This run uses the ASAP7 PDK with modified .lib files. The gates' delay, capacitance and power values were changed, so the results differ from those of the original ASAP7. The other PDK files (.lef, .gds, wire RC) are unchanged.

===== src/rtl/pc_sequencer.sv =====
// Program-counter sequencer: BOOT/RUN/HALT control, prioritised next-PC selection,
// misaligned-target trapping, exception PC and retired-instruction counter.
module pc_sequencer #(
  parameter int              XLEN         = 32,
  parameter logic [XLEN-1:0] RESET_VECTOR = '0,
  parameter logic [XLEN-1:0] TRAP_VECTOR  = XLEN'(32'h0000_0100),
  parameter int              CNT_W        = 32
) (
  input  logic             clk,
  input  logic             reset,
  input  logic             stall,
  input  logic             halt_req,
  input  logic             resume,
  input  logic             branch_taken,
  input  logic [XLEN-1:0]  branch_offset,
  input  logic             jump_reg,
  input  logic [XLEN-1:0]  jump_target,
  input  logic             trap,
  input  logic             trap_ret,
  output logic [XLEN-1:0]  pc,
  output logic [XLEN-1:0]  pc_plus4,
  output logic             pc_valid,
  output logic             halted,
  output logic             misaligned,
  output logic [XLEN-1:0]  epc,
  output logic [CNT_W-1:0] instret
);

  typedef enum logic [1:0] {BOOT, RUN, HALT} state_t;

  state_t           state, state_nxt;
  logic [XLEN-1:0]  pc_nxt, epc_nxt, redir_tgt;
  logic [CNT_W-1:0] instret_nxt;
  logic             mis_nxt;

  assign pc_plus4 = pc + XLEN'(4);
  assign pc_valid = (state == RUN);
  assign halted   = (state == HALT);

  // JALR drops bit 0; only bit 1 of the resulting target can misalign it.
  assign redir_tgt = jump_reg ? {jump_target[XLEN-1:1], 1'b0} : pc + branch_offset;

  always_comb begin
    state_nxt   = state;
    pc_nxt      = pc;
    epc_nxt     = epc;
    instret_nxt = instret;
    mis_nxt     = 1'b0;
    if (!stall) begin
      case (state)
        BOOT: state_nxt = RUN;
        RUN: begin
          instret_nxt = instret + CNT_W'(1);
          if (trap) begin
            epc_nxt = pc;
            pc_nxt  = TRAP_VECTOR;
          end else if (trap_ret) begin
            pc_nxt = epc;
          end else if (jump_reg || branch_taken) begin
            if (redir_tgt[1]) begin
              epc_nxt = pc;
              pc_nxt  = TRAP_VECTOR;
              mis_nxt = 1'b1;
            end else begin
              pc_nxt = redir_tgt;
            end
          end else if (halt_req) begin
            state_nxt = HALT;
          end else begin
            pc_nxt = pc_plus4;
          end
        end
        HALT: if (resume) begin
          state_nxt = RUN;
          pc_nxt    = pc_plus4;
        end
        default: state_nxt = BOOT;
      endcase
    end
  end

  always_ff @(posedge clk or posedge reset) begin
    if (reset) begin
      state      <= BOOT;
      pc         <= RESET_VECTOR;
      epc        <= '0;
      instret    <= '0;
      misaligned <= 1'b0;
    end else begin
      state      <= state_nxt;
      pc         <= pc_nxt;
      epc        <= epc_nxt;
      instret    <= instret_nxt;
      misaligned <= mis_nxt;
    end
  end

endmodule


===== config.mk =====
export PLATFORM = asap7
export DESIGN_NAME = pc_sequencer
export DESIGN_NICKNAME = d
export VERILOG_FILES = /design/src/rtl/pc_sequencer.sv
export SDC_FILE = /design/constraint.sdc
export NUM_CORES = 1
export LEC_CHECK = 0
export ABC_AREA = 1
export BC_NLDM_LIB_FILES = /design/modified/asap7sc7p5t_AO_RVT_FF_nldm_211120.lib /design/modified/asap7sc7p5t_INVBUF_RVT_FF_nldm_220122.lib /design/modified/asap7sc7p5t_OA_RVT_FF_nldm_211120.lib /design/modified/asap7sc7p5t_SIMPLE_RVT_FF_nldm_211120.lib /design/modified/asap7sc7p5t_SEQ_RVT_FF_nldm_220123.lib
export BUFFER_PORTS_ARGS = -buffer_cell BUFx2_ASAP7_75t_R
export CAP_MARGIN = 20
export CORE_ASPECT_RATIO = 1.2
export CORE_UTILIZATION = 53
export CORNER = BC
export CTS_BUF_LIST = BUFx8_ASAP7_75t_R
export DETAILED_ROUTE_END_ITERATION = 16
export GPL_TIMING_DRIVEN = 1
export PLACE_DENSITY = 0.75
export SLEW_MARGIN = 10
export SYNTH_ARGS = -nofsm -noshare
export SYNTH_HDL_FRONTEND = slang
export SYNTH_SLANG_ARGS = --single-unit

===== constraint.sdc =====
# times in ps, capacitances in fF
create_clock -name clk -period 308 [get_ports clk]
set_input_delay 0 -clock clk [delete_from_list [all_inputs] [get_ports clk]]
set_output_delay 0 -clock clk [all_outputs]
set_load 3 [all_outputs]

===== asap7_excerpts/config.mk =====
# Excerpt of asap7/config.mk
# The design's config.mk overrides what is set with ?=.
export DONT_USE_CELLS          = *x1p*_ASAP7* *xp*_ASAP7*
export DONT_USE_CELLS          += SDF* ICG*
export IO_PLACER_H             ?= M4
export IO_PLACER_V             ?= M5
export PLACE_DENSITY ?= 0.60
export MIN_ROUTING_LAYER       ?= M2
export MIN_CLK_ROUTING_LAYER   ?= M4
export MAX_ROUTING_LAYER       ?= M7

===== asap7_excerpts/tech.lef =====
# Excerpt of asap7/lef/asap7_tech_1x_201209.lef
LAYER M2
  TYPE ROUTING ;
  DIRECTION HORIZONTAL ;
  WIDTH 0.018 ;
  PITCH 0.045 0.036 ;
END M2
LAYER M3
  TYPE ROUTING ;
  DIRECTION VERTICAL ;
  PITCH 0.036 ;
  WIDTH 0.018 ;
END M3
LAYER M4
  TYPE ROUTING ;
  DIRECTION HORIZONTAL ;
  PITCH 0.048 ;
  WIDTH 0.024 ;
END M4
LAYER M5
  TYPE ROUTING ;
  DIRECTION VERTICAL ;
  PITCH 0.048 ;
  WIDTH 0.024 ;
END M5
LAYER M6
  TYPE ROUTING ;
  DIRECTION HORIZONTAL ;
  PITCH 0.064 ;
  WIDTH 0.032 ;
END M6
LAYER M7
  TYPE ROUTING ;
  DIRECTION VERTICAL ;
  PITCH 0.064 ;
  WIDTH 0.032 ;
  TYPE ROUTING ;
  DIRECTION VERTICAL ;
END M7
# Excerpt of asap7/lef/asap7sc7p5t_28_R_1x_220121a.lef
SITE asap7sc7p5t
  CLASS CORE ;
  SIZE 0.054 BY 0.270 ;
END asap7sc7p5t

===== asap7_excerpts/setRC.tcl =====
# Excerpt of asap7/setRC.tcl
# kohm/um and fF/um, for estimates until the routed wires are extracted.
set_layer_rc -layer M2 -resistance 4.62311E-02 -capacitance 1.84542E-01
set_layer_rc -layer M3 -resistance 3.63251E-02 -capacitance 1.53955E-01
set_layer_rc -layer M4 -resistance 2.03083E-02 -capacitance 1.89434E-01
set_layer_rc -layer M5 -resistance 1.93005E-02 -capacitance 1.71593E-01
set_layer_rc -layer M6 -resistance 1.18619E-02 -capacitance 1.76146E-01
set_layer_rc -layer M7 -resistance 1.25311E-02 -capacitance 1.47030E-01
set_wire_rc -signal -resistance 3.23151E-02 -capacitance 1.73323E-01
set_wire_rc -clock -resistance 5.13971E-02 -capacitance 1.44549E-01

===== asap7_excerpts/modified/cells.lib =====
/* modified .lib: these are not the original PDK's values */
/* An excerpt, not the whole library; the values are the modified ones that the flow read. It holds,
   for a selection of cell families, the type with the most instances after synthesis (run 1). Some
   cells of the worst setup path after layout (run 1) are included. Some of that path's arcs have
   their delay table, with only the index points near the path's slews and loads. The other tables
   are samples, cut to their first index points. All files have the units and conditions of the
   first. Everything else is left out. */
/* /design/modified/asap7sc7p5t_AO_RVT_FF_nldm_211120.lib (modified) */
library (asap7sc7p5t_AO_RVT_FF_nldm_211120) {
  delay_model : table_lookup;
  capacitive_load_unit (1,ff);
  leakage_power_unit : "1pW";
  time_unit : "1ps";
  voltage_unit : "1V";
  input_threshold_pct_fall : 50;
  input_threshold_pct_rise : 50;
  nom_voltage : 0.77;
  output_threshold_pct_fall : 50;
  output_threshold_pct_rise : 50;
  slew_lower_threshold_pct_fall : 10;
  slew_lower_threshold_pct_rise : 10;
  slew_upper_threshold_pct_fall : 90;
  slew_upper_threshold_pct_rise : 90;
  lu_table_template (delay_template_7x7_x1) {
    variable_1 : input_net_transition;
    variable_2 : total_output_net_capacitance;
  }
  power_lut_template (power_template_7x7_x1) {
    variable_1 : input_transition_time;
    variable_2 : total_output_net_capacitance;
  }
  cell (AOI21x1_ASAP7_75t_R) {
    area : 0.11664;
    leakage_power () {
      value : 136.539;
    }
    pin (Y) {
      direction : output;
      function : "(!A1 * !B) + (!A2 * !B)";
      timing () {
        related_pin : "A1";
        timing_sense : negative_unate;
        timing_type : combinational;
        cell_rise (delay_template_7x7_x1) {
          index_1 ("5, 10, 20");
          index_2 ("0.36, 0.72");
          values ( \
            "5.19228, 6.0938", \
            "6.01026, 7.01248", \
            "7.1294, 8.2834" \
          );
        }
      }
      internal_power () {
        related_pin : "B";
        when : "(!A1 * !A2)";
        rise_power (power_template_7x7_x1) {
          index_1 ("5, 10, 20");
          index_2 ("0.36, 0.72, 1.44");
          values ( \
            "0.490448, 0.497669, 0.505174", \
            "0.482194, 0.4862, 0.493267", \
            "0.488604, 0.490037, 0.492609" \
          );
        }
      }
    }
    pin (A1) {
      direction : input;
      capacitance : 1.32658;
    }
    pin (A2) {
      direction : input;
      capacitance : 1.16605;
    }
    pin (B) {
      direction : input;
      capacitance : 1.32853;
    }
  }
}
/* /design/modified/asap7sc7p5t_INVBUF_RVT_FF_nldm_220122.lib (modified) */
library (asap7sc7p5t_INVBUF_RVT_FF_nldm_211120) {
  lu_table_template (delay_template_7x7_x1) {
    variable_1 : input_net_transition;
    variable_2 : total_output_net_capacitance;
  }
  cell (BUFx2_ASAP7_75t_R) {
    area : 0.0729;
    leakage_power () {
      value : 72.1922;
    }
    pin (Y) {
      direction : output;
      function : "A";
      timing () {
        related_pin : "A";
        timing_sense : positive_unate;
        timing_type : combinational;
        cell_rise (delay_template_7x7_x1) {
          index_1 ("10, 20");
          index_2 ("1.44, 2.88, 5.76");
          values ( \
            "12.075, 14.0128, 17.4598", \
            "14.3705, 16.2962, 19.7345" \
          );
        }
      }
    }
    pin (A) {
      direction : input;
      capacitance : 0.646287;
    }
  }
  cell (INVx1_ASAP7_75t_R) {
    area : 0.04374;
    leakage_power () {
      value : 45.6627;
    }
    pin (Y) {
      direction : output;
      function : "!A";
      timing () {
        related_pin : "A";
        timing_sense : negative_unate;
        timing_type : combinational;
        cell_rise (delay_template_7x7_x1) {
          index_1 ("5, 10");
          index_2 ("0.72, 1.44, 2.88");
          values ( \
            "4.27289, 5.8976, 9.07904", \
            "5.48885, 7.2811, 10.4482" \
          );
        }
      }
    }
    pin (A) {
      direction : input;
      capacitance : 0.711065;
    }
  }
}
/* /design/modified/asap7sc7p5t_OA_RVT_FF_nldm_211120.lib (modified) */
library (asap7sc7p5t_OA_RVT_FF_nldm_211120) {
  lu_table_template (delay_template_7x7_x1) {
    variable_1 : input_net_transition;
    variable_2 : total_output_net_capacitance;
  }
  cell (OAI21x1_ASAP7_75t_R) {
    area : 0.11664;
    leakage_power () {
      value : 137.362;
    }
    pin (Y) {
      direction : output;
      function : "(!A1 * !A2) + (!B)";
      timing () {
        related_pin : "A1";
        timing_sense : negative_unate;
        timing_type : combinational;
        cell_rise (delay_template_7x7_x1) {
          index_1 ("5, 10");
          index_2 ("0.72, 1.44");
          values ( \
            "9.14892, 11.448", \
            "10.9554, 13.2185" \
          );
        }
      }
    }
    pin (A1) {
      direction : input;
      capacitance : 0.904623;
    }
    pin (A2) {
      direction : input;
      capacitance : 0.787612;
    }
    pin (B) {
      direction : input;
      capacitance : 1.00659;
    }
  }
}
/* /design/modified/asap7sc7p5t_SIMPLE_RVT_FF_nldm_211120.lib (modified) */
library (asap7sc7p5t_SIMPLE_RVT_FF_nldm_250407) {
  lu_table_template (delay_template_7x7) {
    variable_1 : input_net_transition;
    variable_2 : total_output_net_capacitance;
  }
  power_lut_template (power_template_7x7) {
    variable_1 : input_transition_time;
    variable_2 : total_output_net_capacitance;
  }
  cell (AND2x2_ASAP7_75t_R) {
    area : 0.08748;
    cell_leakage_power : 142.568;
    leakage_power () {
      value : 142.568;
    }
    pin (Y) {
      direction : output;
      function : "(A * B)";
    }
    pin (A) {
      direction : input;
      capacitance : 0.63339;
    }
    pin (B) {
      direction : input;
      capacitance : 0.646252;
    }
  }
  cell (AND3x1_ASAP7_75t_R) {
    area : 0.08748;
    pin (Y) {
      direction : output;
      function : "(A * B * C)";
      timing () {
        related_pin : "A";
        timing_sense : positive_unate;
        timing_type : combinational;
        cell_rise (delay_template_7x7) {
          index_1 ("10, 20");
          index_2 ("1.44, 2.88");
          values ( \
            "16.3214, 19.9647", \
            "18.4104, 22.0651" \
          );
        }
      }
    }
    pin (A) {
      direction : input;
      capacitance : 0.731721;
    }
    pin (B) {
      direction : input;
      capacitance : 0.685941;
    }
    pin (C) {
      direction : input;
      capacitance : 0.722867;
    }
  }
  cell (AND3x4_ASAP7_75t_R) {
    area : 0.20412;
    pin (Y) {
      direction : output;
      function : "(A * B * C)";
      timing () {
        related_pin : "A";
        timing_sense : positive_unate;
        timing_type : combinational;
        cell_rise (delay_template_7x7) {
          index_1 ("10, 20, 40");
          index_2 ("2.88, 5.76, 11.52");
          values ( \
            "16.6264, 19.0463, 23.061", \
            "18.896, 21.3061, 25.3175", \
            "22.1785, 24.6399, 28.729" \
          );
        }
      }
    }
    pin (A) {
      direction : input;
      capacitance : 1.21549;
    }
    pin (B) {
      direction : input;
      capacitance : 1.1656;
    }
    pin (C) {
      direction : input;
      capacitance : 1.20533;
    }
  }
  cell (FAx1_ASAP7_75t_R) {
    area : 0.20412;
    cell_leakage_power : 141.067;
    leakage_power () {
      value : 141.067;
    }
    pin (CON) {
      direction : output;
      function : "(!A * !B) + (!A * !CI) + (!B * !CI)";
      timing () {
        related_pin : "A";
        timing_sense : negative_unate;
        timing_type : combinational;
        cell_rise (delay_template_7x7) {
          index_1 ("5, 10, 20");
          index_2 ("0.72, 1.44");
          values ( \
            "10.5346, 13.3695", \
            "11.5503, 14.3948", \
            "13.4084, 16.2527" \
          );
        }
      }
    }
    pin (SN) {
      direction : output;
      function : "(A * B * !CI) + (A * !B * CI) + (!A * B * CI) + (!A * !B * !CI)";
    }
    pin (A) {
      direction : input;
      capacitance : 1.69592;
    }
    pin (B) {
      direction : input;
      capacitance : 1.86084;
    }
    pin (CI) {
      direction : input;
      capacitance : 1.37057;
    }
  }
  cell (NAND2x1_ASAP7_75t_R) {
    area : 0.08748;
    cell_leakage_power : 71.5623;
    leakage_power () {
      value : 71.5623;
    }
    pin (Y) {
      direction : output;
      function : "(!A) + (!B)";
      timing () {
        related_pin : "B";
        timing_sense : negative_unate;
        timing_type : combinational;
        cell_fall (delay_template_7x7) {
          index_1 ("10, 20");
          index_2 ("2.88, 5.76, 11.52");
          values ( \
            "11.5091, 17.5915, 29.6863", \
            "14.3768, 20.7743, 32.8745" \
          );
        }
      }
    }
    pin (A) {
      direction : input;
      capacitance : 1.07898;
    }
    pin (B) {
      direction : input;
      capacitance : 1.08055;
    }
  }
  cell (NOR2x1_ASAP7_75t_R) {
    area : 0.08748;
    cell_leakage_power : 35.7809;
    leakage_power () {
      value : 35.7809;
    }
    pin (Y) {
      direction : output;
      function : "(!A * !B)";
    }
    pin (A) {
      direction : input;
      capacitance : 1.18749;
    }
    pin (B) {
      direction : input;
      capacitance : 1.20357;
    }
  }
  cell (NOR2x2_ASAP7_75t_R) {
    area : 0.1458;
    pin (Y) {
      direction : output;
      function : "(!A * !B)";
      timing () {
        related_pin : "B";
        timing_sense : negative_unate;
        timing_type : combinational;
        cell_rise (delay_template_7x7) {
          index_1 ("20, 40, 80, 160");
          index_2 ("1.44, 2.88");
          values ( \
            "11.4793, 14.9272", \
            "14.4365, 18.906", \
            "18.3024, 24.1861", \
            "23.5218, 31.1624" \
          );
        }
      }
    }
    pin (A) {
      direction : input;
      capacitance : 2.29806;
    }
    pin (B) {
      direction : input;
      capacitance : 2.42697;
    }
  }
  cell (OR2x2_ASAP7_75t_R) {
    area : 0.08748;
    cell_leakage_power : 167.674;
    leakage_power () {
      value : 167.674;
    }
    pin (Y) {
      direction : output;
      function : "(A) + (B)";
      timing () {
        related_pin : "A";
        timing_sense : positive_unate;
        timing_type : combinational;
        cell_rise (delay_template_7x7) {
          index_1 ("5, 10, 20");
          index_2 ("1.44, 2.88");
          values ( \
            "12.284, 14.3095", \
            "13.6262, 15.6465", \
            "16.1559, 18.1761" \
          );
        }
      }
    }
    pin (A) {
      direction : input;
      capacitance : 0.424848;
    }
    pin (B) {
      direction : input;
      capacitance : 0.423311;
    }
  }
  cell (TIEHIx1_ASAP7_75t_R) {
    area : 0.04374;
    cell_leakage_power : 1.40105;
    leakage_power () {
      value : 1.40105;
    }
    pin (H) {
      direction : output;
      function : "1";
    }
  }
  cell (XOR2x2_ASAP7_75t_R) {
    area : 0.16038;
    cell_leakage_power : 247.62;
    leakage_power () {
      value : 247.62;
    }
    pin (Y) {
      direction : output;
      function : "(A * !B) + (!A * B)";
      timing () {
        related_pin : "A";
        timing_sense : non_unate;
        timing_type : combinational;
        cell_rise (delay_template_7x7) {
          index_1 ("20, 40");
          index_2 ("1.44, 2.88, 5.76");
          values ( \
            "25.0748, 27.471, 31.5419", \
            "28.5636, 30.9409, 35.0013" \
          );
        }
      }
      internal_power () {
        related_pin : "B";
        rise_power (power_template_7x7) {
          index_1 ("5, 10, 20");
          index_2 ("1.44, 2.88");
          values ( \
            "1.69338, 1.71107", \
            "1.67735, 1.69861", \
            "1.66827, 1.68821" \
          );
        }
      }
    }
    pin (A) {
      direction : input;
      capacitance : 0.786703;
    }
    pin (B) {
      direction : input;
      capacitance : 0.854575;
    }
  }
}
/* /design/modified/asap7sc7p5t_SEQ_RVT_FF_nldm_220123.lib (modified) */
library (asap7sc7p5t_SEQ_RVT_FF_nldm_220123) {
  lu_table_template (delay_template_7x7) {
    variable_1 : input_net_transition;
    variable_2 : total_output_net_capacitance;
  }
  power_lut_template (passive_power_template_7x1) {
    variable_1 : input_transition_time;
  }
  cell (DFFASRHQNx1_ASAP7_75t_R) {
    area : 0.37908;
    leakage_power () {
      value : 316.514;
    }
    pin (QN) {
      direction : output;
      function : "IQN";
      timing () {
        related_pin : "CLK";
        timing_sense : non_unate;
        timing_type : rising_edge;
        cell_fall (delay_template_7x7) {
          index_1 ("10, 20");
          index_2 ("2.88, 5.76, 11.52");
          values ( \
            "65.1976, 78.1986, 99.1711", \
            "68.9838, 81.9855, 102.954" \
          );
        }
      }
    }
    pin (CLK) {
      direction : input;
      capacitance : 0.367301;
      internal_power () {
        when : "(!D * !RESETN * !SETN * !QN)";
        rise_power (passive_power_template_7x1) {
          index_1 ("5, 10");
          values ( \
            "0.4683, 0.461524" \
          );
        }
      }
    }
    pin (D) {
      direction : input;
      capacitance : 0.455103;
    }
    pin (RESETN) {
      direction : input;
      capacitance : 0.586124;
    }
    pin (SETN) {
      direction : input;
      capacitance : 0.850056;
    }
    ff (IQN,IQNN) {
      clear : "!SETN";
      clocked_on : "CLK";
      next_state : "!D";
      preset : "!RESETN";
    }
  }
}

Results with the modified .lib:
**Word-level counts from Yosys, hierarchy flattened**

Index checks and enable logic that the tools add are counted.

- $add $sub $neg: 3
- Eq/ne operators: 9
- Multiplexer cells: 24
- Bitwise gates (word level): 1
- Reduce and logical (&&, ||, !) cells: 9

Operators with widths:

| cell | count |
|---|---|
| $mux W32 | 11 |
| $pmux W32 S2 | 1 |
| $add A32 B1 Y32 const B | 1 |
| $add A32 B3 Y32 const B | 1 |
| $add A32 B32 Y32 | 1 |
| $ne A2 B2 Y1 const B | 6 |
| $mux W2 | 5 |
| $mux W1 | 6 |
| $pmux W2 S3 | 1 |
| $reduce_and A6 Y1 | 1 |
| $reduce_bool A2 Y1 | 3 |
| $ne A5 B4 Y1 const B | 1 |
| $reduce_and A5 Y1 | 1 |
| $reduce_and A4 Y1 | 1 |
| $eq A2 B1 Y1 const B | 1 |
| $eq A2 B2 Y1 const B | 1 |
| $logic_not A2 Y1 | 1 |
| $reduce_and A2 Y1 | 1 |
| $logic_or A1 B1 Y1 | 1 |
| $not A1 Y1 | 1 |

- Bits in registers: 99
- Bits of input ports: 73
- Output and inout bits: 131

**Depth between registers and ports, before layout**

Gate-level depths: netlist (run 1).

- Depth in word-level cells: 8
- Depth in mapped cells: 14
- Gate-level depth less buffers: 14

**Least setup slack after synthesis (run 1)**

No wires, ideal clock.

- Path type: register to register
- Start point: register pc[1]
- End point: register pc[17]
- Setup time: 20.3 ps
- Arrival: 234.3 ps
- Data required time: 287.7 ps
- Slack: 53.5 ps
- Stages on the path, launching flop included: 13
- Path buffers: 2
- Period minus slack after synthesis: 254.5 ps
- Path through: DFFASRHQNx1 -> INVx1 -> FAx1 -> AND2x2 -> INVx1 -> OAI21x1 -> AND2x2 -> BUFx2 -> BUFx3 -> OAI21x1 -> AOI21x1 -> OAI21x1 -> AOI21x1

- Longest elaborated chain between the ends: 7
- Elaborated cells on any way between the ends: 10

Ends and longest elaborated chain:

| element | RTL line | RTL |
|---|---|---|
| from (decl) | 20 | `output logic [XLEN-1:0] pc,` |
| from (signal assigned) | 91 | `pc <= pc_nxt;` |
| $add A32 B32 Y32 | 41 | `assign redir_tgt = jump_reg ? {jump_target[XLEN-1:1], 1'b0} : pc + branch_offset;` |
| $mux W32 | 41 |  |
| $mux W32 | 60 | `if (redir_tgt[1]) begin` |
| $mux W32 | 59 | `end else if (jump_reg \|\| branch_taken) begin` |
| $mux W32 | 57 | `end else if (trap_ret) begin` |
| $mux W32 | 54 | `if (trap) begin` |
| $pmux W32 S2 * | 50 | `case (state)` |

Mark *: on every way between the ends. The rest lies on a longest branch, timed or not. The select of a mux whose other input is x is not followed.
A chain may end at the register's enable or synchronous reset.

**Worst setup path in the final report (run 1)**

- Start point: register pc[3]
- End point: output pc_plus4[30]

- Longest elaborated chain between the ends: 1

Ends and longest elaborated chain:

| element | RTL line | RTL |
|---|---|---|
| $add A32 B3 Y32 | 36 | `assign pc_plus4 = pc + XLEN'(4);` |
| to (decl) | 21 | `output logic [XLEN-1:0] pc_plus4,` |

Every way passes these cells.

**The excerpt's cells in the synthesized netlist (run 1)**

Instances and area:

| cell | count | total area (µm²) |
|---|---|---|
| INVx1 | 160 | 6.998 |
| AOI21x1 | 134 | 15.630 |
| AND2x2 | 108 | 9.448 |
| DFFASRHQNx1 | 99 | 37.529 |
| OAI21x1 | 81 | 9.448 |
| AND3x1 | 65 | 5.686 |
| XOR2x2 | 61 | 9.783 |
| NAND2x1 | 56 | 4.899 |
| NOR2x1 | 51 | 4.461 |
| BUFx2 | 26 | 1.895 |
| OR2x2 | 14 | 1.225 |
| NOR2x2 | 13 | 1.895 |
| AND3x4 | 4 | 0.816 |
| FAx1 | 1 | 0.204 |
| TIEHIx1 | 1 | 0.044 |
| types not in the excerpt (27) | 236 | 26.652 |
| total | 1110 | 136.615 |

**Cell delays on the worst setup path of the routed design (run 1)**

Extracted parasitics: loads include the wires, and delays are computed at the effective capacitance, not at the whole load.

- Path type: register to output
- Clock arrival at the launching flip-flop: 36.5 ps

Arc by arc:

| cell | pins | edges | input wire delay (ps) | input slew (ps) | fanout | load capacitance (fF) | cell delay (ps) |
|---|---|---|---|---|---|---|---|
| DFFASRHQNx1 | CLK -> QN | rise -> fall | 0.0 | 12.4 | 5 | 8.88 | 89.7 |
| NOR2x2 | B -> Y | fall -> rise | 1.3 | 78.8 | 2 | 2.25 | 21.4 |
| AND3x4 | A -> Y | rise -> rise | 0.2 | 28.5 | 5 | 5.55 | 22.1 |
| AND2x4 | A -> Y | rise -> rise | 1.3 | 13.3 | 5 | 6.94 | 14.8 |
| AND3x4 | A -> Y | rise -> rise | 2.0 | 14.1 | 4 | 5.28 | 19.0 |
| AND3x1 | A -> Y | rise -> rise | 1.7 | 13.4 | 2 | 2.10 | 18.6 |
| NAND2x1 | B -> Y | rise -> fall | 0.3 | 14.3 | 3 | 3.26 | 13.4 |
| XOR2x2 | A -> Y | fall -> rise | 0.2 | 21.2 | 2 | 2.33 | 26.6 |
| BUFx2 | A -> Y | rise -> rise | 0.3 | 11.3 | 1 | 3.21 | 14.6 |

- Arrival: 284.2 ps
- Data required time: 308.0 ps
- Slack: 23.8 ps

Results with the modified .lib:
==> impl_metrics.tcl, run 1 <==
set metrics [dict create \
    status "complete, no violations" \
    cp-start-kind "register" \
    detail-route-antenna-nets 0 \
    first_pass_iters 4 \
    maxCapViolCount 0 \
    ios 204 \
    hold_class "in -> reg" \
    max_slew.worst_pin.slew_ps 94.8 \
    fin_worst_skew_ps 3.59 \
    place_hpwl_um 2730 \
    layout_min_cycle_time_ps 284 \
    synth_most_common_cell "INVx1" \
    grt_pass1_wl_um 5320 \
    irDropWorstVdd_v 0.00626 \
    htreeDepth 3 \
    critical_path.max_fanout 5 \
    drc 0 \
    yosysSeqAreaShare_pct 27.5 \
    cts_tree "built" \
    overflow 0 \
    drt-total-wl_um 3450 \
    drive_gt1_share_pct 41.4 \
    m2Wirelength_um 1150 \
    max_freq_mhz 3520 \
    dp_cells 1521 \
    netlist_area_um2 137 \
    core_um2 252 \
    final_cell_count_no_fill 1598 \
    p_leak_nw 133 \
    finalCritPeriodShare_pct 92.3 \
    cts.sinks 99 \
    place_congestion 0.584 \
    syn_inst 1110 \
    clockBufferDepth 2 \
    area_delta_synth_final_pct 20.9 \
    pwr_density_cell_mw_per_mm2 27400 \
    crit_required_ps 308 \
    synth_top_area_share_pct 27.5 \
    cts_resized 0 \
    async_flop_share_pct 100 \
    yosys.area.top_type "DFFASRHQNx1" \
    synth-seq-cells 99 \
    rsz0062_at_grt "false" \
    wl_per_cell_um 2.16 \
    finalHoldViolCount 0 \
    cts_setup_buffers 0 \
    io_buffer_count 202 \
    grt_max_degree 43 \
    setup_violations 0 \
    synth_top_flop_cell "DFFASRHQNx1" \
    grt_usage_pct 12.8 \
    m3WireLength_um 1760 \
    grt_pass1_vias 10400 \
    start_util_pct 54.2 \
    synth_cell_types 42 \
    hold_ws_ps 2.13 \
    floorplan.die_area_um2 326 \
    syn_area_per_cell_um2 0.123 \
    cts_root_buffer "BUFx8" \
    route.m4.wl_um 407 \
    cp-end-kind "output port" \
    vias 11200 \
    clkSlewWorstSetupHoldPaths_ps 14 \
    nets 1540 \
    synth_area_leaders "DFFASRHQNx1 27%, AOI21x1 11%, XOR2x2 7.2%" \
    antennaDiodeCount 0 \
    arrival_ps 284 \
    numCtsBuffers 9 \
    drv_slew 0 \
    relSlewSlack_pct 70.4 \
    ys.warnings.count 1 \
    ctsHoldBuffers 62 \
    viasPerCell 6.99 \
    fin_tns_setup_ps 0 \
    die_h_um 19.6 \
    synthTopCellsByCount "160 x INVx1, 134 x AOI21x1, 108 x AND2x2" \
    rows 64 \
    die_x_um 16.7 \
    clkLatencyLatePin_ps 37 \
    first_iter_violations 99 \
    path_class "reg -> out" \
]
==> state kept, by name, indices dropped and copies added, names as in the netlist <==
register / flops
misaligned: 1
state: 2
epc: 32
instret: 32
pc: 32
==> kinds of logic after synthesis <==
family                     after synthesis  share of synthesized area, %
DFF                                     99                          27.5
and+or+nand+nor                        351                          24.6
other                                    1                        0.0320
adders and majority gates                2                         0.245
buffers and inverters                  224                          8.51
AOI/OAI and AO/OA                      333                          27.2
xor gates and xnor gates               100                          11.9
==> final cells by class <==
class | count | area (µm²)
repair buffers | 280 | 21.2
fillers | 1476 | 86.7
tie cells | 99 | 4.33
flip-flops and latches | 99 | 37.5
clock buffers | 9 | 1.57
multi-input cells | 786 | 87.4
clock inverters | 6 | 0.467
well taps | 128 | 3.73
inverters | 191 | 8.95
==> path summary, 6_finish.rpt <==
path                                         from                endpoint  slack (ps)  cells past startpoint
max reg2reg                     pc[1]$_DFFE_PP0P_     epc[30]$_DFFE_PP0P_          28                     12
min                               jump_target[11]      pc[11]$_DFFE_PP0P_           2                      5
max in group asynchronous                   reset      pc[27]$_DFFE_PP0P_         268                      7
max                             pc[3]$_DFFE_PP0P_            pc_plus4[30]          24                      8
min in group asynchronous                   reset     epc[29]$_DFFE_PP0P_           9                      7
min reg2reg                instret[3]$_DFFE_PP0P_  instret[3]$_DFFE_PP0P_          50                      1
==> power breakdown <==
group	internal [W]	total, W	switching, W
Combinational	0.00146	0.00317	0.00171
Sequential	0.000910	0.00106	0.000154
Clock	0.000134	0.000296	0.000162
Total	0.00250	0.00453	0.00202
==> cells in the final DEF, fill, tap and decap left out, drive strengths merged, types with 69 or more instances in the layout <==
master / count
BUF: 289
AOI21: 134
AND2: 114
INV: 197
DFFASRHQN: 99
AND3: 69
AO21: 70
TIEHI: 99
NAND2: 72
OAI21: 81
==> routing by layer <==
metal,share of wire [%],global-route usage [%],vias up
M2,33,28.2,6146
M3,51,27.5,720
M4,12,3.09,141
M7,0,0,-
M1,-,-,4163
M5,3.9,3.46,0
M6,0,0,0
==> worst max-delay path, stage by stage (launching register included) <==
cell	delay (ps)
DFFASRHQNx1	90
NOR2x2	21
AND3x4	22
AND2x4	15
AND3x4	19
AND3x1	19
NAND2x1	13
XOR2x2	27
BUFx2	15
==> stage by stage <==
step / setup slack (ps) / total power [W] / instance area (µm²) / utilization, %
2_1_floorplan: 53.5 / 0.00370 / 141 / -
3_3_place_gp: 37.5 / 0.00420 / 158 / 62.7
3_5_place_dp: 35.9 / 0.00422 / 159 / 63.0
4_1_cts: 25.9 / 0.00453 / 165 / 65.6
5_1_grt: 16.3 / 0.00467 / 165 / 65.6
6_report: 23.8 / 0.00453 / 165 / 65.6
No activity file was read; power rests on OpenSTA's default activity.
==> run 2: changes to the inputs <==
RECOVER_POWER = 25   (was unset)
Results with the modified .lib:
==> impl_metrics.tcl, run 2 (synthesis results as in run 1) <==
set metrics [dict create \
    status "complete, no violations" \
    crit_top_cell "AND3x4" \
    drc 0 \
    viasPerCell 6.99 \
    m3WireLength_um 1760 \
    cp_slowest_stage_delay_ps 90 \
    cp-end-kind "output port" \
    worstPathCellList "NOR2x2 > AND3x4 > AND2x4 > AND3x4 > AND3x1 > NAND2x1 > XOR2x2 > BUFx2" \
    core_um2 252 \
    irDropWorstVdd_v 0.00626 \
    area_delta_synth_final_pct 20.6 \
    route.m4.wl_um 406 \
    max_slew.worst_pin.slew_ps 108 \
    numCtsBuffers 9 \
    cts_tree "built" \
    grt_pass1_vias 10400 \
    htreeDepth 3 \
    critical-path-top-delay-family "simple AND/OR/NAND/NOR gates" \
    grt_max_degree 43 \
    cp-start-kind "register" \
    wl_per_cell_um 2.16 \
    first_pass_iters 4 \
    finalCritPeriodShare_pct 92.3 \
    drive_gt1_share_pct 41.4 \
    drt-total-wl_um 3450 \
    first_iter_violations 99 \
    final_common_cell "BUFx2" \
    path_class "reg -> out" \
    rsz0062_at_grt "false" \
    place_hpwl_um 2730 \
    rows 64 \
    crit_required_ps 308 \
    cts.sinks 99 \
    fin_tns_setup_ps 0 \
    die_x_um 16.7 \
    detail-route-antenna-nets 0 \
    layout_common_cells "266 x BUFx2, 160 x INVx1, 134 x AOI21x1, 108 x AND2x2" \
    cts_setup_buffers 0 \
    die_h_um 19.6 \
    vias 11200 \
    relSlewSlack_pct 66.2 \
    final_critical_path_setup_slack_ps 23.8 \
    pre_cts_ws_ps 35.9 \
    layout_min_cycle_time_ps 284 \
    nets 1540 \
    maxCapViolCount 0 \
    cpMaxStageDelayCell "DFFASRHQNx1" \
    ios 204 \
    place_congestion 0.584 \
    io_buffer_count 202 \
    p_leak_nw 133 \
    pwr_density_cell_mw_per_mm2 27500 \
    m2Wirelength_um 1150 \
    critical_path.max_fanout 5 \
    clockBufferDepth 2 \
    hold_class "in -> reg" \
    finalHoldViolCount 0 \
    drv_slew 0 \
    overflow 0 \
    clkLatencyLatePin_ps 37 \
    clkSlewWorstSetupHoldPaths_ps 14 \
    setup_violations 0 \
    cp_num_buf_inv 1 \
    start_util_pct 54.2 \
    fin_worst_skew_ps 3.59 \
    floorplan.die_area_um2 326 \
    largestRegisters "epc x32, instret x32, pc x32" \
    max_freq_mhz 3520 \
    arrival_ps 284 \
    grt_pass1_wl_um 5320 \
    grt_usage_pct 12.8 \
    cts_root_buffer "BUFx8" \
    antennaDiodeCount 0 \
]
==> run 2: metal layers <==
metal / vias up / share of wire [%] / track usage [%]
M7: - / 0 / 0
M6: 0 / 0 / 0
M5: 0 / 3.9 / 3.46
M4: 141 / 12 / 3.09
M3: 720 / 51 / 27.5
M2: 6151 / 33 / 28.2
M1: 4163 / - / -
==> run 2: worst min-delay path, cell delays in order <==
cell and delay, ps:
BUFx2 9, OA21x2 18, OA21x2 14, OAI21x1 11, AOI21x1 6
==> run 2: path summary, 6_finish.rpt <==
| kind | from | to | slack [ps] | cells after the start |
|---|---|---|---|---|
| worst min-delay path | jump_target[11] | pc[11]$_DFFE_PP0P_ | 2 | 5 |
| min in group asynchronous | reset | epc[29]$_DFFE_PP0P_ | 14 | 7 |
| worst min register to register | instret[3]$_DFFE_PP0P_ | instret[3]$_DFFE_PP0P_ | 50 | 1 |
| worst max register to register | pc[1]$_DFFE_PP0P_ | epc[30]$_DFFE_PP0P_ | 28 | 12 |
| max in group asynchronous | reset | epc[5]$_DFFE_PP0P_ | 255 | 7 |
| worst max-delay path | pc[3]$_DFFE_PP0P_ | pc_plus4[30] | 24 | 8 |
==> run 2: power by group <==
group | total, W | internal, W | switching [W]
sequential | 0.00106 | 0.000910 | 0.000154
combinational | 0.00316 | 0.00146 | 0.00171
clock | 0.000296 | 0.000134 | 0.000162
==> run 2: layout make-up <==
class | instances | area (µm²)
clock buffer | 9 | 1.57
fill | 1478 | 87.2
multi-input combinational | 786 | 87.4
tap | 128 | 3.73
sequential | 99 | 37.5
tie | 99 | 4.33
inverter | 191 | 8.94
clock inverter | 6 | 0.467
timing repair buffer | 280 | 20.7
==> run 2: repair_timing <==
action                                 4_1_cts  5_1_grt
hold buffers                                62        0
endpoints found under the hold margin      130        0
gates resized for setup                      0        0
==> run 2: stage by stage <==
step	utilization, %	power (W)	hold WS, ps	area (µm²)	instances
3_3_place_gp	62.7	0.00420	18.8	158	1519
4_1_cts	65.6	0.00453	0.198	165	1598
3_5_place_dp	63.0	0.00422	3.83	159	1521
5_1_grt	65.4	0.00467	1.19	165	1598
6_report	65.4	0.00452	2.13	165	1598
2_1_floorplan	-	0.00370	7.15	141	1208
==> run 3: changes to the inputs <==
BUFFER_PORTS_ARGS = unset   (was -buffer_cell BUFx2_ASAP7_75t_R)
CORE_ASPECT_RATIO = 1.75   (was 1.2)
DONT_BUFFER_PORTS = 1   (was unset)
PLACE_DENSITY = 0.68   (was 0.75)
Results with the modified .lib:
==> impl_metrics.tcl, run 3 (synthesis results as in run 1) <==
set metrics [dict create \
    irDropWorstVdd_v 0.00603 \
    viasPerCell 7.02 \
    overflow 0 \
    max_slew.worst_pin.slew_ps 118 \
    area_delta_synth_final_pct 13.4 \
    rows 78 \
    die_h_um 23.2 \
    path_class "reg -> reg" \
    busiest_layer "M3" \
    grt_usage_pct 13.8 \
    grt_max_degree 40 \
    path_depth 14 \
    first_iter_violations 165 \
    cp_num_buf_inv 6 \
    core_um2 255 \
    p_leak_nw 128 \
    nets 1391 \
    die_x_um 14.1 \
    r2r_setup_slack_ps 18 \
    drt-total-wl_um 3670 \
    cp_slowest_stage_delay_ps 65 \
    vias 10400 \
    drv_slew 0 \
    clkLatencyLatePin_ps 39 \
    critical-path-top-delay-family "buffers and inverters" \
    cts_root_buffer "BUFx8" \
    drive_gt1_share_pct 34.9 \
    maxCapViolCount 0 \
    grt_pass1_wl_um 5480 \
    m2_usage_pct 23.1 \
    clockBufferDepth 2 \
    relSlewSlack_pct 63.2 \
    io_buffer_count 0 \
    wl_per_cell_um 2.48 \
    cts_tree "built" \
    fin_worst_skew_ps 4.52 \
    status "complete, no violations" \
    place_congestion 0.607 \
    grtUsagem4_pct 4.83 \
    cp-start-kind "register" \
    htreeDepth 3 \
    hold_class "in -> async" \
    setup_violations 0 \
    clkSlewWorstSetupHoldPaths_ps 17 \
    worstPathCellList "INVx1 > FAx1 > AND2x2 > INVx1 > OAI21x1 > AND2x4 > BUFx4f > OAI21x1 > BUFx2 > AOI21x1 > BUFx2 > OAI21x1 > BUFx2 > AOI21x1" \
    cpMaxStageDelayCell "DFFASRHQNx1" \
    final_critical_path_setup_slack_ps 17.9 \
    finalHoldViolCount 0 \
    drc 0 \
    pwr_density_cell_mw_per_mm2 28100 \
    final_common_cell "INVx1" \
    layout_min_cycle_time_ps 290 \
    ios 204 \
    start_util_pct 53.6 \
    rsz0062_at_grt "false" \
    finalCritPeriodShare_pct 94.2 \
    hold_ws_ps 0.0968 \
    r2r_cells 14 \
    layout_common_cells "159 x INVx1, 134 x AOI21x1, 116 x BUFx2, 107 x AND2x2" \
    first_pass_iters 4 \
    cts.sinks 99 \
    crit_required_ps 326 \
    m3_usage_pct 32.8 \
    fin_tns_setup_ps 0 \
    largestRegisters "epc x32, instret x32, pc x32" \
    place_hpwl_um 2930 \
    pre_cts_ws_ps 41.2 \
    cp-end-kind "register" \
    max_freq_mhz 3450 \
    antennaDiodeCount 0 \
    critical_path.max_fanout 18 \
    floorplan.die_area_um2 328 \
    detail-route-antenna-nets 0 \
    grt_pass1_vias 10000 \
    arrival_ps 308 \
    numCtsBuffers 9 \
]
[run 3: cell types whose count changed in the layout (fill, tap and decap cells not counted), sizes merged]
cell  previous run  this run
BUF            289       140
INV            197       198
[run 3: cell type report]
type                       count  area [µm²]
clock buffer                   9        1.57
clock inverter                 7       0.554
fill                        1476        99.9
inverter                     191        8.95
multi-input combinational    786        87.5
sequential                    99        37.5
tap                          156        4.55
tie                           99        4.33
timing repair buffer         131        9.91
[run 3: worst paths after layout]
path / from / endpoint
max: pc[1]$_DFFE_PP0P_ / pc[18]$_DFFE_PP0P_
min: reset / instret[27]$_DFFE_PP0P_
max reg2reg: pc[1]$_DFFE_PP0P_ / pc[18]$_DFFE_PP0P_
min reg2reg: instret[3]$_DFFE_PP0P_ / instret[3]$_DFFE_PP0P_
max in group asynchronous: reset / pc[8]$_DFFE_PP0P_
min in group clk: resume / pc[25]$_DFFE_PP0P_
[run 3: per-layer routing]
layer | vias to the layer above | routed length (µm)
M7 | - | 0
M6 | 0 | 0
M5 | 0 | 245
M4 | 170 | 379
M3 | 640 | 2040
M2 | 5705 | 1000
M1 | 3862 | -
[run 3: through the flow]
stage               power (W)  cell area [µm²]  std cells  util [%]
CTS                   0.00436              155       1478      61.0
global placement      0.00397              144       1346      56.6
floorplan             0.00370              141       1208         -
detailed placement    0.00398              145       1348      56.9
finish                0.00435              155       1478      60.8
global route          0.00449              155       1478      60.8
[run 3: power by group]
group | switching [W] | internal, W
Clock | 0.000163 | 0.000138
Sequential | 0.000151 | 0.000910
Combinational | 0.00168 | 0.00131
[run 3: what timing repair did]
action / 4_1_cts / 5_1_grt
setup endpoints to repair: 0 / 5
setup buffers: 0 / 0
gates resized for setup: 0 / 2
endpoints found under the hold margin: 111 / 0
hold buffers: 114 / 0
[run 3: worst reg2reg max path, delay by kind of cell, from the launching register on]
kind                       cells  stage delay, ps
buffers and inverters          6              89
and+or+nand+nor                2              35
DFF                            1              65
adders and majority gates      1              26
AOI/OAI and AO/OA              5              55
